`src/rtl/pc_redirect_unit_if.sv`:
```
// rtl/pc_redirect_unit_if.sv - redirect request / fetch PC bundle between decode and fetch
//
// Purpose: groups the redirect requests coming from decode/execute and the
// fetch-side PC outputs of pc_redirect_unit.
// Signals:
//   stall             : hold PC, state and latched target
//   branch_taken      : conditional branch resolved taken
//   branch_offset_sl2 : sign-extended immediate already shifted left by 2
//   jump, jump_index  : J/JAL request and its instr_index field
//   jr, jr_target     : JR/JALR request and its register-sourced target
//   pc, pc_plus4      : current fetch address and pc + 4
//   in_delay_slot     : current pc is a delay-slot instruction
//   target_misaligned : one-cycle pulse, accepted JR target had low bits set
//   redirect_dropped  : one-cycle pulse, request ignored in the delay slot
// Modports: slave = the PC unit, master = the requesting side.

interface pc_redirect_unit_if;
    logic        stall;
    logic        branch_taken;
    logic [31:0] branch_offset_sl2;
    logic        jump;
    logic [25:0] jump_index;
    logic        jr;
    logic [31:0] jr_target;
    logic [31:0] pc;
    logic [31:0] pc_plus4;
    logic        in_delay_slot;
    logic        target_misaligned;
    logic        redirect_dropped;

    modport slave (
        input  stall, branch_taken, branch_offset_sl2, jump, jump_index, jr, jr_target,
        output pc, pc_plus4, in_delay_slot, target_misaligned, redirect_dropped
    );

    modport master (
        output stall, branch_taken, branch_offset_sl2, jump, jump_index, jr, jr_target,
        input  pc, pc_plus4, in_delay_slot, target_misaligned, redirect_dropped
    );
endinterface

```
`src/rtl/pc_redirect_unit.sv`:
```
// rtl/pc_redirect_unit.sv - MIPS fetch program counter with delay-slot redirect FSM
//
// Purpose: holds the fetch PC, computes PC+4 and selects the next PC from
// JR (highest priority), J/JAL, or a taken branch. With DELAY_SLOT = 1 the
// instruction after a redirect request is always fetched before the redirect
// lands; with DELAY_SLOT = 0 the redirect lands on the next advance.
// Ports:
//   clk : rising-edge clock
//   rst : asynchronous active-high reset
//   bus : pc_redirect_unit_if.slave (requests in, pc / status out)

module pc_redirect_unit #(
    parameter int              DATA_W     = 32,
    parameter logic [31:0]     RESET_PC   = 32'h0000_0000,
    parameter bit              DELAY_SLOT = 1'b1
) (
    input  logic                 clk,
    input  logic                 rst,
    pc_redirect_unit_if.slave    bus
);

    typedef enum logic {SEQ = 1'b0, SLOT = 1'b1} state_t;

    state_t              state_q, state_d;
    logic [DATA_W-1:0]   pc_q, pc_d;
    logic [DATA_W-1:0]   target_q, target_d;
    logic                target_misaligned_q, target_misaligned_d;
    logic                redirect_dropped_q, redirect_dropped_d;

    logic [DATA_W-1:0]   pc_plus4;
    logic [DATA_W-1:0]   sel_target;
    logic                any_req;
    logic                jr_misaligned;

    // Target selection: jr > jump > branch; lower requests are simply masked.
    always_comb begin
        pc_plus4      = pc_q + 32'd4;
        any_req       = bus.jr | bus.jump | bus.branch_taken;
        jr_misaligned = bus.jr && (bus.jr_target[1:0] != 2'b00);
        if (bus.jr) begin
            sel_target = {bus.jr_target[DATA_W-1:2], 2'b00};
        end else if (bus.jump) begin
            sel_target = {pc_plus4[DATA_W-1:DATA_W-4], bus.jump_index, 2'b00};
        end else begin
            sel_target = pc_plus4 + bus.branch_offset_sl2;
        end
    end

    always_comb begin
        state_d             = state_q;
        pc_d                = pc_q;
        target_d            = target_q;
        target_misaligned_d = 1'b0;
        redirect_dropped_d  = 1'b0;

        if (!bus.stall) begin
            if (DELAY_SLOT) begin
                unique case (state_q)
                    SEQ: begin
                        // The delay-slot instruction is fetched next; the
                        // target waits in target_q for one more advance.
                        pc_d = pc_plus4;
                        if (any_req) begin
                            target_d            = sel_target;
                            state_d             = SLOT;
                            target_misaligned_d = jr_misaligned;
                        end
                    end
                    SLOT: begin
                        // A redirect inside the delay slot is architecturally
                        // undefined; it is dropped and reported.
                        pc_d               = target_q;
                        state_d            = SEQ;
                        redirect_dropped_d = any_req;
                    end
                    default: state_d = SEQ;
                endcase
            end else begin
                pc_d                = any_req ? sel_target : pc_plus4;
                target_misaligned_d = jr_misaligned;
            end
        end
    end

    always_ff @(posedge clk or posedge rst) begin
        if (rst) begin
            state_q             <= SEQ;
            pc_q                <= RESET_PC;
            target_q            <= '0;
            target_misaligned_q <= 1'b0;
            redirect_dropped_q  <= 1'b0;
        end else begin
            state_q             <= state_d;
            pc_q                <= pc_d;
            target_q            <= target_d;
            target_misaligned_q <= target_misaligned_d;
            redirect_dropped_q  <= redirect_dropped_d;
        end
    end

    assign bus.pc                = pc_q;
    assign bus.pc_plus4          = pc_plus4;
    assign bus.in_delay_slot     = (state_q == SLOT);
    assign bus.target_misaligned = target_misaligned_q;
    assign bus.redirect_dropped  = redirect_dropped_q;

endmodule
```
`src/flat_wrapper.sv`:
```
// flat-port wrapper written by rule: the top's interface ports become plain ports
module pc_redirect_unit_flat 
#(
    parameter int              DATA_W     = 32,
    parameter logic [31:0]     RESET_PC   = 32'h0000_0000,
    parameter bit              DELAY_SLOT = 1'b1
)
  (clk, rst, bus_stall, bus_branch_taken, bus_branch_offset_sl2, bus_jump, bus_jump_index, bus_jr, bus_jr_target, bus_pc, bus_pc_plus4, bus_in_delay_slot, bus_target_misaligned, bus_redirect_dropped);
  pc_redirect_unit_if bus_i ();
  input  logic clk;
  input  logic rst;
  input wire logic [$bits(bus_i.stall)-1:0] bus_stall;
  input wire logic [$bits(bus_i.branch_taken)-1:0] bus_branch_taken;
  input wire logic [$bits(bus_i.branch_offset_sl2)-1:0] bus_branch_offset_sl2;
  input wire logic [$bits(bus_i.jump)-1:0] bus_jump;
  input wire logic [$bits(bus_i.jump_index)-1:0] bus_jump_index;
  input wire logic [$bits(bus_i.jr)-1:0] bus_jr;
  input wire logic [$bits(bus_i.jr_target)-1:0] bus_jr_target;
  output wire logic [$bits(bus_i.pc)-1:0] bus_pc;
  output wire logic [$bits(bus_i.pc_plus4)-1:0] bus_pc_plus4;
  output wire logic [$bits(bus_i.in_delay_slot)-1:0] bus_in_delay_slot;
  output wire logic [$bits(bus_i.target_misaligned)-1:0] bus_target_misaligned;
  output wire logic [$bits(bus_i.redirect_dropped)-1:0] bus_redirect_dropped;
  assign bus_i.stall = bus_stall;
  assign bus_i.branch_taken = bus_branch_taken;
  assign bus_i.branch_offset_sl2 = bus_branch_offset_sl2;
  assign bus_i.jump = bus_jump;
  assign bus_i.jump_index = bus_jump_index;
  assign bus_i.jr = bus_jr;
  assign bus_i.jr_target = bus_jr_target;
  assign bus_pc = bus_i.pc;
  assign bus_pc_plus4 = bus_i.pc_plus4;
  assign bus_in_delay_slot = bus_i.in_delay_slot;
  assign bus_target_misaligned = bus_i.target_misaligned;
  assign bus_redirect_dropped = bus_i.redirect_dropped;
  pc_redirect_unit #(.DATA_W(DATA_W), .RESET_PC(RESET_PC), .DELAY_SLOT(DELAY_SLOT)) u_core (.clk(clk), .rst(rst), .bus(bus_i));
endmodule
```
`config.mk`:
```
export PLATFORM = ihp-sg13g2
export DESIGN_NAME = pc_redirect_unit_flat
export DESIGN_NICKNAME = d
export VERILOG_FILES = /design/src/rtl/pc_redirect_unit_if.sv /design/src/rtl/pc_redirect_unit.sv /design/src/flat_wrapper.sv
export SDC_FILE = /design/constraint.sdc
export NUM_CORES = 1
export LEC_CHECK = 0
export ABC_CLOCK_PERIOD_IN_PS = 4700
export BUFFER_PORTS_ARGS = -buffer_cell sg13g2_buf_1
export CORE_ASPECT_RATIO = 1.4
export CORE_MARGIN = 25
export CORE_UTILIZATION = 55
export DETAILED_ROUTE_END_ITERATION = 16
export PLACE_DENSITY = 0.83
export SYNTH_ARGS = -nofsm -noshare
export SYNTH_HDL_FRONTEND = slang
export SYNTH_SLANG_ARGS = --single-unit
export TNS_END_PERCENT = 30
```
`constraint.sdc`:
```
create_clock -name clk -period 4.7 [get_ports clk]
set_input_delay 0.235 -clock clk [delete_from_list [all_inputs] [get_ports clk]]
set_output_delay 0.235 -clock clk [all_outputs]
set_load 0.01 [all_outputs]
```
# --- Yosys cells after proc, flatten, opt, wreduce, memory -nomap -nowiden ---
# Cells that the tools add are included.
classes:
  add_sub_neg: 2
  mux: 10
  n_bitwise: 4
  n_reduce_logical: 3
op_table:
  columns: ["cell", "n"]
  rows:
  - ["32-bit two-way mux", 2]
  - ["32-bit one-hot mux with 2 select lines", 1]
  - ["32-bit by 3-bit adder with 32-bit output (second input constant)", 1]
  - ["32-bit adder", 1]
  - ["1-bit two-way mux", 6]
  - ["3-bit AND reduction", 1]
  - ["1-bit NOT", 2]
  - ["1-bit bitwise OR", 2]
  - ["1-bit one-hot mux with 2 select lines", 1]
  - ["2-bit nonzero test", 1]
  - ["1-bit logical AND", 1]
totals:
  register_bits: 67
  input_bits: 96
  output_inout_bits: 67
  wordCells: 24

# --- Logic depth before layout (Yosys ltp) ---
# Gate-level depths: netlist of the first run.
logic_depth:
  ltp_word: 5
  mapped_depth: 21
  depth_no_buf: 16

# --- Worst setup path before layout of the first run ---
# OpenSTA, ideal clock, no wires.
synth_path:
  kind: "flip-flop to flip-flop"
  from: "register u_core.pc_q[2], in the netlist u_core.bus.pc[2]"
  to: "register u_core.target_q[31]"
  setup_ns: 0.119
  arrival_ns: 2.838
  required_ns: 4.581
  setup_slack_ns: 1.743
  path_stages_with_launch: 19
  n_path_buf: 2
  synth_period_minus_slack_ns: 2.957
  path_cell_list: "dfrbpq_1 -> buf_4 -> nand3_1 -> buf_4 -> nor4_2 -> xnor2_1 -> xnor2_1 -> and4_2 -> and2_1 -> a221oi_1 -> o21ai_1 -> o21ai_1 -> o21ai_1 -> nor4_1 -> nor4_2 -> a22oi_1 -> mux2_1 -> nor3_1 -> nand3b_1"
synth_via:
  elab_chain_len: 4
synth_rtl:
  columns: ["element", "line_no", "text"]
  rows:
  - ["start: declaration", "pc_redirect_unit.sv:25", "logic [DATA_W-1:0] pc_q, pc_d;"]
  - ["start signal: assignment", "pc_redirect_unit.sv:94", "pc_q <= pc_d;"]
  - ["32-bit by 3-bit adder with 32-bit output", "pc_redirect_unit.sv:37", "pc_plus4 = pc_q + 32'd4;"]
  - ["named net bus_pc_plus4[13]", "flat_wrapper.sv:20", "output wire logic [$bits(bus_i.pc_plus4)-1:0] bus_pc_plus4;"]
  - ["32-bit adder", "pc_redirect_unit.sv:45", "sel_target = pc_plus4 + bus.branch_offset_sl2;"]
  - ["32-bit two-way mux", "pc_redirect_unit.sv:42", "end else if (bus.jump) begin"]
  - ["32-bit two-way mux", "pc_redirect_unit.sv:40", "if (bus.jr) begin"]
  - ["end signal: assignment", "pc_redirect_unit.sv:95", "target_q <= target_d;"]
  - ["end: declaration", "pc_redirect_unit.sv:26", "logic [DATA_W-1:0] target_q, target_d;"]
# The timed path passes the listed nets, and every way through them passes these cells.
# A chain may end at the register's enable or synchronous reset.

# --- Final worst setup path of the first run ---
layout_path:
  from: "register u_core.pc_q[2], in the netlist u_core.bus.pc[2]"
  to: "register u_core.target_q[31]"
layout_via:
  elab_chain_len: 4
layout_rtl:
  columns: ["element", "line_no"]
  rows:
  - ["32-bit by 3-bit adder with 32-bit output (*)", "pc_redirect_unit.sv:37"]
  - ["32-bit adder", "pc_redirect_unit.sv:45"]
  - ["32-bit two-way mux (*)", "pc_redirect_unit.sv:42"]
  - ["32-bit two-way mux (*)", "pc_redirect_unit.sv:40"]
# Mark *: on every way between the ends. The rest lies on a longest branch, timed or not.

==> impl_metrics.py, run 1 <==
metrics = {
    "run_status": {
        "status": "finished with violations",
        "violations": "fanout limit",
    },
    "routing": {
        "wl_per_cell_um": 26.6,
        "vias": 7644,
        "wirelength_um": 31300,
        "via_per_inst": 6.51,
        "drtIter0Drc": 491,
        "dr.pass1.iters": 5,
        "ant_nets": 0,
        "drc": 0,
    },
    "layout": {
        "nets": 1260,
        "drive_gt1_frac": 0.0247,
        "n_fill_cell": 1207,
        "area_growth_syn_to_layout_pct": 13.8,
        "antenna_cells": 0,
    },
    "setup_path": {
        "crit_path_max_incr_delay_ps": 330,
        "cp-end-kind": "flop",
        "critPathLaunchType": "flop",
        "cpMostUsedCell": "o21ai_1",
        "worstPathMaxFanout": 8,
        "crit_type": "flop to flop",
        "crit_chain": "buf_1, and2_1, mux2_1, a21o_1, nor4_1, a21oi_1, a21o_1, a221oi_1, o21ai_1, o21ai_1, o21ai_1, nor4_1, nor4_2, a22oi_1, mux2_1, nor3_1, nand3b_1",
        "slowest_stage": "nor4_1",
        "critical-path-top-delay-family": "compound AO/OA/AOI/OAI gates",
        "crit_required_ps": 4870,
        "path_buf_inv": 1,
        "crit_arrival_ps": 3940,
    },
    "timing": {
        "finalHoldViolations": 0,
        "slew_headroom": 0.730,
        "post-route-period-util": 0.803,
        "fin_skew_ps": 4.70,
        "slew_viol_final": 0,
        "worst_slack_ps": 928,
        "timing.fmax_ghz": 0.265,
        "setup_viol_count_final": 0,
        "rsz0062_at_grt": "no",
        "finalSetupTns_ps": 0,
        "tightest_slew_ps": 676,
        "drv_fanout": 1,
        "period_minus_slack_ps": 3770,
    },
    "floorplan": {
        "tapCellCount": 0,
        "die_x_um": 176,
        "row_count": 46,
        "dieHeight_um": 227,
        "core_area_sq_um": 21900,
        "dieArea_sq_um": 40000,
        "initial_core_util": 0.562,
        "ios": 163,
    },
    "clock_tree": {
        "cts_buffers": 17,
        "ctsHoldBuffers": 0,
        "clockRootBuffer": "buf_8",
        "cts_sinks": 67,
        "clk_pin_slew_ps": 30,
        "clk_path_buf_depth": 2,
        "cts_max_level": 4,
        "post-cts-setup-buffers": 0,
        "clk_latency_ps": 290,
        "post_cts_resized": 0,
        "cts_tree": "built",
    },
    "worst_hold_path": {
        "hp-class": "input pin to flop",
    },
    "synthesis": {
        "synthFlopType": "dfrbpq_1",
        "ys_seq_area_frac": 0.267,
        "yosys.area.top_type": "dfrbpq_1",
        "syn_area_sq_um": 12300,
        "yosys_warnings": 1,
        "synth-seq-cells": 67,
        "avgSynthCellArea_sq_um": 12.4,
        "synth_top_area_frac": 0.267,
        "synth_area_leaders": "dfrbpq_1 27%, o21ai_1 10%, xnor2_1 8.2%, a21oi_1 7.7%, nand2_1 6.2%",
        "synth_cells": 994,
        "yosysMostFrequentCell": "o21ai_1",
        "yosys-top-cells-count": "135 x o21ai_1, 105 x nand2_1, 104 x a21oi_1",
        "syn_nets": 1090,
        "synthDistinctLibCells": 35,
    },
    "pwr": {
        "p_per_area_nw_per_um2": 227,
        "ir_drop_mv": 4.14,
        "p_leak_uw": 0.560,
    },
    "place": {
        "hpwlAfterDp_um": 25900,
        "portBuffers": 162,
        "pre_cts_slack_ps": 1010,
        "place_congestion": 0.551,
    },
    "grt": {
        "grt_remaining_overflow": 0,
        "grt_usage": 0.104,
        "grt_pass1_vias": 7140,
        "grt_pass1_wl_um": 47700,
        "grt_max_degree": 17,
        "grt_antenna_before_repair": 0,
    },
    "run": {
        "drv_cap": 0,
    },
}
cells in the final DEF (no fill, tap or decap), types with 13 or more instances in the layout:
cell type	instances
buf_1	253
o21ai_1	135
nand2_1	105
a21oi_1	104
nor2_1	77
xnor2_1	69
dfrbpq_1	67
inv_1	65
a22oi_1	31
nand2b_1	30
nand3_1	28
and2_1	24
nor3_1	22
nand4_1	17
a21o_1	16
buf_16	16
xor2_1	15
a221oi_1	15
nor4_1	13
registers in the layout, indices dropped and copies added (netlist names):
signal                        flops
u_core.bus.redirect_dropped       1
u_core.target_q                  32
u_core.bus.pc                    32
u_core.bus.in_delay_slot          1
u_core.bus.target_misaligned      1
layer usage:
layer   wire length (um)  up-vias  global-route usage
Metal1                 -     3834                   -
Metal2             16200     3488               0.278
Metal3             12900      318               0.148
Metal4              2230        4             0.00267
Metal5                11        -                   0
worst register-to-register path: stages, from the launching register on:
cell      delay [ps]
dfrbpq_1         260
buf_1            210
and2_1           220
mux2_1           200
a21o_1           130
nor4_1           330
a21oi_1          200
a21o_1           180
a221oi_1         310
o21ai_1          200
o21ai_1          230
o21ai_1          120
nor4_1           320
nor4_2           120
a22oi_1          180
mux2_1           230
nor3_1           130
nand3b_1         100
report_power, final:
part	total, uW	internal [uW]	switching (uW)
sequential	1130	1020	111
combinational	1310	513	801
clock	731	517	214
stage by stage:
| step | std cells | area (sq um) | hold WS [ps] | total power (uW) | utilization |
|---|---|---|---|---|---|
| floorplan | 994 | 12300 | 260 | 2110 | - |
| global placement | 1145 | 13200 | 271 | 2420 | 0.602 |
| detailed placement | 1145 | 13200 | 277 | 2440 | 0.602 |
| CTS | 1175 | 14000 | 136 | 3180 | 0.639 |
| global route | 1175 | 14000 | 150 | 3370 | 0.639 |
| finish | 1175 | 14000 | 154 | 3180 | 0.639 |
cell type report:
class | instances | area (sq um) | area share
clock buffer | 17 | 749 | 0.0536
clock inverter | 13 | 70.8 | 0.00506
inverter | 52 | 283 | 0.0203
multi-input combinational | 773 | 7750 | 0.555
sequential | 67 | 3280 | 0.235
timing repair buffer | 253 | 1840 | 0.131
worst paths after layout:
path / from / to / slack (ps) / cells after the start
min in group asynchronous: rst / u_core.bus.target_misaligned$_DFF_PP0_ / 240 / 2
hold / removal: bus_jr_target[14] / u_core.target_q[14]$_DFFE_PP0P_ / 150 / 3
setup / recovery: u_core.bus.pc[2]$_DFFE_PP0N_ / u_core.target_q[31]$_DFFE_PP0P_ / 930 / 17
hold reg to reg: u_core.target_q[15]$_DFFE_PP0P_ / u_core.target_q[15]$_DFFE_PP0P_ / 290 / 2
max in group asynchronous: rst / u_core.bus.pc[25]$_DFFE_PP0N_ / 3550 / 6
setup reg to reg: u_core.bus.pc[2]$_DFFE_PP0N_ / u_core.target_q[31]$_DFFE_PP0P_ / 930 / 17
cell families (layout without fill, tap and decap cells):
kind of cell           after synthesis  count (layout)  synth area share
AO/OA/AOI/OAI                      301             301             0.238
XOR/XNOR                            84              84            0.0993
buffers and inverters              154             335             0.101
flip-flops                          67              67             0.267
multiplexers                        11              11            0.0163
AND/OR/NAND/NOR                    377             377             0.278
Note: power is estimated with default switching activity, not from simulation.
==> run 2, diff against run 1 <==
--- a/config.mk
+++ b/config.mk
@@ -5,7 +5,7 @@
 export SDC_FILE = /design/constraint.sdc
 export NUM_CORES = 1
 export LEC_CHECK = 0
-export ABC_CLOCK_PERIOD_IN_PS = 4700
+export ABC_CLOCK_PERIOD_IN_PS = 3600
 export BUFFER_PORTS_ARGS = -buffer_cell sg13g2_buf_1
 export CORE_ASPECT_RATIO = 1.4
 export CORE_MARGIN = 25
==> constraint.sdc (replaced) <==
create_clock -name clk -period 3.6 [get_ports clk]
set_input_delay 0.18 -clock clk [delete_from_list [all_inputs] [get_ports clk]]
set_output_delay 0.18 -clock clk [all_outputs]
set_load 0.01 [all_outputs]
==> run 2 against run 1 <==
Clock-buffer cell count unchanged. The flow still finishes with violations (fanout limit). Die area unchanged. Critical endpoint unchanged. Global-route usage rose by 0.21 points. Highest routed layer unchanged.
==> impl_metrics.py, run 2 (synthesis gave the netlist of run 1 again) <==
metrics = {
    "run_status": {
        "status": "finished with violations",
        "violations": "fanout limit",
    },
    "place": {
        "dp.cells": 1149,
        "hpwlAfterDp_um": 26000,
        "portBuffers": 162,
        "place_congestion": 0.553,
        "post_dp_cell_area_sq_um": 13200,
    },
    "floorplan": {
        "row_count": 46,
        "die_x_um": 176,
        "ios": 163,
        "tapCellCount": 0,
        "dieHeight_um": 227,
        "dieArea_sq_um": 40000,
        "core_area_sq_um": 21900,
        "initial_core_util": 0.562,
    },
    "routing": {
        "drc": 0,
        "routed-wl-metal3_um": 13200,
        "wl_per_cell_um": 26.8,
        "dr_wl_metal4_um": 1970,
        "dr.pass1.iters": 6,
        "vias": 7758,
        "metal2_length_um": 16600,
        "wirelength_um": 31800,
        "via_per_inst": 6.53,
        "drtIter0Drc": 552,
        "ant_nets": 0,
    },
    "setup_path": {
        "slowest_stage": "nor4_2",
        "crit_required_ps": 3790,
        "cp-end-kind": "flop",
        "path_buf_inv": 3,
        "critPathLaunch": "u_core.bus.pc[2]$_DFFE_PP0N_",
        "rr_startpoint": "u_core.bus.pc[2]$_DFFE_PP0N_",
        "crit_chain": "nand3_1, buf_1, buf_1, nor4_2, xnor2_1, xnor2_1, and4_2, and2_1, a221oi_1, buf_2, o21ai_1, o21ai_1, o21ai_1, nor4_2, nor4_2, a221oi_1, mux2_1, nor3_1, nand3b_1",
        "crit_type": "flop to flop",
        "critical-path-top-delay-family": "simple AND/OR/NAND/NOR gates",
        "critPathLaunchType": "flop",
        "worstPathMaxFanout": 8,
        "crit_arrival_ps": 3520,
        "crit_path_max_incr_delay_ps": 270,
    },
    "layout": {
        "nets": 1273,
        "utilization": 0.646,
        "area_growth_syn_to_layout_pct": 15.0,
        "postLayoutCellArea_sq_um": 14100,
        "final_cells": 1188,
        "most-common-layout-cells": "263 x buf_1, 135 x o21ai_1, 105 x nand2_1, 104 x a21oi_1, 77 x nor2_1",
        "final_common_cell": "buf_1",
        "antenna_cells": 0,
        "n_fill_cell": 1206,
        "drive_gt1_frac": 0.0303,
    },
    "clock_tree": {
        "cts_tree": "built",
        "cts_buffers": 17,
        "clk_pin_slew_ps": 30,
        "clk_path_buf_depth": 2,
        "clk_latency_ps": 300,
        "cts_max_level": 4,
        "clockRootBuffer": "buf_8",
        "cts_sinks": 67,
    },
    "grt": {
        "grt_pass1_vias": 7203,
        "grt_usage": 0.106,
        "grt_remaining_overflow": 0,
        "grt_max_degree": 17,
        "grt_antenna_before_repair": 0,
        "grt_pass1_wl_um": 48700,
    },
    "timing": {
        "slew_viol_final": 0,
        "finalHoldViolations": 0,
        "drv_fanout": 1,
        "setup_viol_count_final": 0,
        "tightest_slew_ps": 595,
        "fin_hold_ws_ps": 61.3,
        "slew_headroom": 0.763,
        "fin_skew_ps": 13.4,
        "timing.fmax_ghz": 0.300,
        "period_minus_slack_ps": 3330,
        "post-route-period-util": 0.926,
    },
    "pwr": {
        "switchingPower_uw": 1500,
        "power_uw": 4190,
        "pwr-share-seq": 0.355,
        "comb_power_share": 0.416,
        "ir_drop_mv": 6.81,
        "switching_share": 0.357,
        "power_frac_clock": 0.229,
        "p_int_uw": 2690,
        "p_per_area_nw_per_um2": 297,
        "p_leak_uw": 0.552,
    },
    "worst_hold_path": {
        "hp-class": "input pin to flop",
        "hold_path_startpoint": "bus_jr_target[1]",
    },
    "run": {
        "drv_cap": 0,
    },
}
## run 2: cell types whose count changed in the layout (fill, tap and decap cells not counted), sizes merged
cell  change
buf      +13
## run 2: metal layers
metal   part of all wire  global-route usage  vias up
Metal1                 -                   -     3859
Metal5           0.00075                   0        -
Metal3              0.42               0.154      296
Metal2              0.52               0.279     3597
Metal4             0.062             0.00434        6
## run 2: stage by stage
| step | TNS (ps) | setup WS (ps) |
|---|---|---|
| after floorplan | 0 | 643 |
| after global placement | 0 | 244 |
| after detailed placement | 0 | 49.3 |
| after CTS | 0 | 14.1 |
| after global routing | -0.446 | -0.446 |
| final | 0 | 265 |
## run 2: worst register-to-register path, delay by kind of cell, from the launching register on
kind | cells | stage delay [ps]
and+or+nand+nor | 8 | 1180
AOI/OAI and AO/OA | 5 | 790
buffers and inverters | 3 | 410
xor gates and xnor gates | 2 | 400
DFF | 1 | 260
muxes | 1 | 160
## run 2: worst paths after layout
kind / endpoint / cells after the start / slack [ps]
setup / recovery: u_core.target_q[31]$_DFFE_PP0P_ / 19 / 270
hold / removal: u_core.bus.target_misaligned$_DFF_PP0_ / 3 / 60
setup reg to reg: u_core.target_q[31]$_DFFE_PP0P_ / 19 / 270
hold reg to reg: u_core.target_q[4]$_DFFE_PP0P_ / 2 / 290
max in group asynchronous: u_core.target_q[15]$_DFFE_PP0P_ / 4 / 2830
min in group asynchronous: u_core.bus.pc[0]$_DFFE_PP0P_ / 2 / 200
## run 2: repair_timing
action | CTS | global route
hold buffers | 0 | 0
endpoints found under the setup margin | 0 | 7
resized for setup | 0 | 4
setup buffers | 0 | 9
## run 2: power by group through the flow
stage          clock network, uW  logic (uW)  registers [uW]
2_1_floorplan                  0        1310            1450
3_3_place_gp                   0        1670            1490
3_5_place_dp                   0        1700            1490
4_1_cts                      967        1720            1490
5_1_grt                     1010        1940            1510
6_report                     959        1750            1490
## run 2: layout make-up
class / instances / area (sq um) / area share
clock inverters: 13 / 70.8 / 0.00501
flip-flops and latches: 67 / 3280 / 0.233
repair buffers: 266 / 1940 / 0.138
clock buffers: 17 / 749 / 0.0531
inverters: 52 / 283 / 0.0201
multi-input cells: 773 / 7790 / 0.552
==> run 3, diff against run 2 <==
--- a/config.mk
+++ b/config.mk
@@ -5,7 +5,7 @@
 export SDC_FILE = /design/constraint.sdc
 export NUM_CORES = 1
 export LEC_CHECK = 0
-export ABC_CLOCK_PERIOD_IN_PS = 3600
+export ABC_CLOCK_PERIOD_IN_PS = 3800
 export BUFFER_PORTS_ARGS = -buffer_cell sg13g2_buf_1
 export CORE_ASPECT_RATIO = 1.4
 export CORE_MARGIN = 25
==> constraint.sdc (replaced) <==
create_clock -name clk -period 3.8 [get_ports clk]
set_input_delay 0.19 -clock clk [delete_from_list [all_inputs] [get_ports clk]]
set_output_delay 0.19 -clock clk [all_outputs]
set_load 0.01 [all_outputs]
==> run 3 against run 2 <==
The flow still finishes with violations (fanout limit). Die area stayed put. Clock power fell by 5.1%. Clock-buffer cell count unchanged. Global-route usage is 0.15 points higher. Flip-flop and latch count unchanged. Worst setup slack improved by 14 ps. Worst hold slack improved by 9.2 ps. Routed wire length is 1.6% higher. Design area shrank 0.53%. Register-to-register slack is essentially flat. Critical path depth decreased by 2. Largest power group unchanged. Sequential power decreased by 6%. Critical path type unchanged.
==> impl_metrics.py, run 3 (synthesis gave the netlist of run 1 again) <==
metrics = {
    "floorplan": {
        "row_count": 46,
        "die_x_um": 176,
        "tapCellCount": 0,
        "ios": 163,
        "dieHeight_um": 227,
        "initial_core_util": 0.562,
        "dieArea_sq_um": 40000,
        "core_area_sq_um": 21900,
    },
    "layout": {
        "most-common-layout-cells": "260 x buf_1, 135 x o21ai_1, 105 x nand2_1, 104 x a21oi_1, 77 x nor2_1",
        "nets": 1268,
        "antenna_cells": 0,
        "drive_gt1_frac": 0.0254,
        "n_fill_cell": 1219,
        "area_growth_syn_to_layout_pct": 14.3,
        "final_common_cell": "buf_1",
    },
    "setup_path": {
        "critPathLaunch": "u_core.bus.pc[3]$_DFFE_PP0N_",
        "crit_required_ps": 3980,
        "critPathLaunchType": "flop",
        "ff2ff_path_depth": 17,
        "crit_chain": "buf_1, and2_1, mux2_1, a21o_1, nor4_1, a221oi_1, a21o_1, a221oi_1, o21ai_1, o21ai_1, o21ai_1, nor4_1, nor4_2, a22oi_1, mux2_1, nor3_1, nand3b_1",
        "crit_path_max_incr_delay_ps": 330,
        "crit_arrival_ps": 3700,
        "cpMostUsedCell": "o21ai_1",
        "critical-path-top-delay-family": "compound AO/OA/AOI/OAI gates",
        "slowest_stage": "nor4_1",
        "r2r_end": "u_core.target_q[31]$_DFFE_PP0P_",
        "path_buf_inv": 1,
        "worst-path-stages": 17,
        "cp-end-kind": "flop",
        "rr_startpoint": "u_core.bus.pc[3]$_DFFE_PP0N_",
        "worstPathMaxFanout": 8,
        "r2r_setup_slack_ps": 280,
        "crit_type": "flop to flop",
        "critPathCapture": "u_core.target_q[31]$_DFFE_PP0P_",
    },
    "grt": {
        "grt_antenna_before_repair": 0,
        "grt_remaining_overflow": 0,
        "grt_usage": 0.107,
        "grt_max_degree": 17,
        "grt_pass1_wl_um": 49300,
        "grt_pass1_vias": 7173,
    },
    "timing": {
        "setup_viol_count_final": 0,
        "period_minus_slack_ps": 3520,
        "slew_viol_final": 0,
        "rsz0062_at_grt": "no",
        "drv_fanout": 1,
        "finalHoldViolations": 0,
        "slew_headroom": 0.744,
        "fin_skew_ps": 5.62,
        "post-route-period-util": 0.926,
        "tightest_slew_ps": 642,
        "timing.fmax_ghz": 0.284,
        "finalSetupTns_ps": 0,
    },
    "clock_tree": {
        "post-cts-setup-buffers": 0,
        "clk_path_buf_depth": 2,
        "cts_sinks": 67,
        "clk_pin_slew_ps": 30,
        "ctsHoldBuffers": 0,
        "clk_latency_ps": 300,
        "cts_buffers": 17,
        "clockRootBuffer": "buf_8",
        "cts_tree": "built",
        "cts_max_level": 4,
        "post_cts_resized": 0,
    },
    "place": {
        "hpwlAfterDp_um": 26500,
        "place_congestion": 0.548,
        "portBuffers": 162,
    },
    "routing": {
        "drtIter0Drc": 806,
        "drc": 0,
        "wirelength_um": 32300,
        "wl_per_cell_um": 27.3,
        "dr.pass1.iters": 5,
        "via_per_inst": 6.59,
        "ant_nets": 0,
        "vias": 7795,
    },
    "run_status": {
        "violations": "fanout limit",
        "status": "finished with violations",
    },
    "pwr": {
        "ir_drop_mv": 4.73,
        "power_uw": 3960,
        "p_per_area_nw_per_um2": 282,
        "p_leak_uw": 0.554,
    },
    "worst_hold_path": {
        "hp-class": "input pin to flop",
    },
    "run": {
        "drv_cap": 0,
    },
}
[run 3: cell count changes in the layout (fill, tap and decap cells not counted)]
cell | before | now
buf_2 | 2 | 0
buf_1 | 263 | 260
nor4_2 | 11 | 8
nor4_1 | 10 | 13
and2_2 | 1 | 0
and2_1 | 23 | 24
[run 3: per-stage QoR]
| step | worst slack [ps] | hold WS, ps | area (sq um) | std cells | util |
|---|---|---|---|---|---|
| global placement | 457 | 270 | 13200 | 1151 | 0.604 |
| CTS | 306 | 58.4 | 14000 | 1181 | 0.641 |
| floorplan | 843 | 260 | 12300 | 994 | - |
| finish | 279 | 70.5 | 14000 | 1183 | 0.642 |
| detailed placement | 315 | 274 | 13200 | 1151 | 0.604 |
| global route | 29.2 | 66.8 | 14000 | 1183 | 0.642 |
[run 3: worst min-delay path by stage]
stage / start / endpoint / cells past startpoint
3_5_place_dp: u_core.target_q[6]$_DFFE_PP0P_ / u_core.target_q[6]$_DFFE_PP0P_ / 2
3_3_place_gp: u_core.target_q[6]$_DFFE_PP0P_ / u_core.target_q[6]$_DFFE_PP0P_ / 2
4_1_cts: bus_jr_target[1] / u_core.bus.target_misaligned$_DFF_PP0_ / 3
2_1_floorplan: u_core.target_q[15]$_DFFE_PP0P_ / u_core.target_q[15]$_DFFE_PP0P_ / 2
6_report: bus_jr_target[1] / u_core.bus.target_misaligned$_DFF_PP0_ / 3
5_1_grt: bus_jr_target[0] / u_core.bus.target_misaligned$_DFF_PP0_ / 3
[run 3: area by class of cell]
class	count	area (sq um)	area share
multi-input combinational	773	7750	0.552
sequential	67	3280	0.234
timing repair buffer	261	1900	0.135
clock buffer	17	749	0.0534
inverter	52	283	0.0202
clock inverter	13	70.8	0.00504
[run 3: report_power, final]
part           internal [uW]  switching [uW]
clock                    640             270
sequential              1260             142
combinational            638            1010
[run 3: metal layers]
metal	share of wire	track usage	wire length, um
Metal3	0.41	0.152	13300
Metal2	0.52	0.290	16700
Metal4	0.072	0.00234	2330
Metal5	0.00056	0	18
[run 3: tightest hold or removal path, cell delays in order]
cell    delay, ps
buf_1          50
nor2_1         50
nor4_1         40
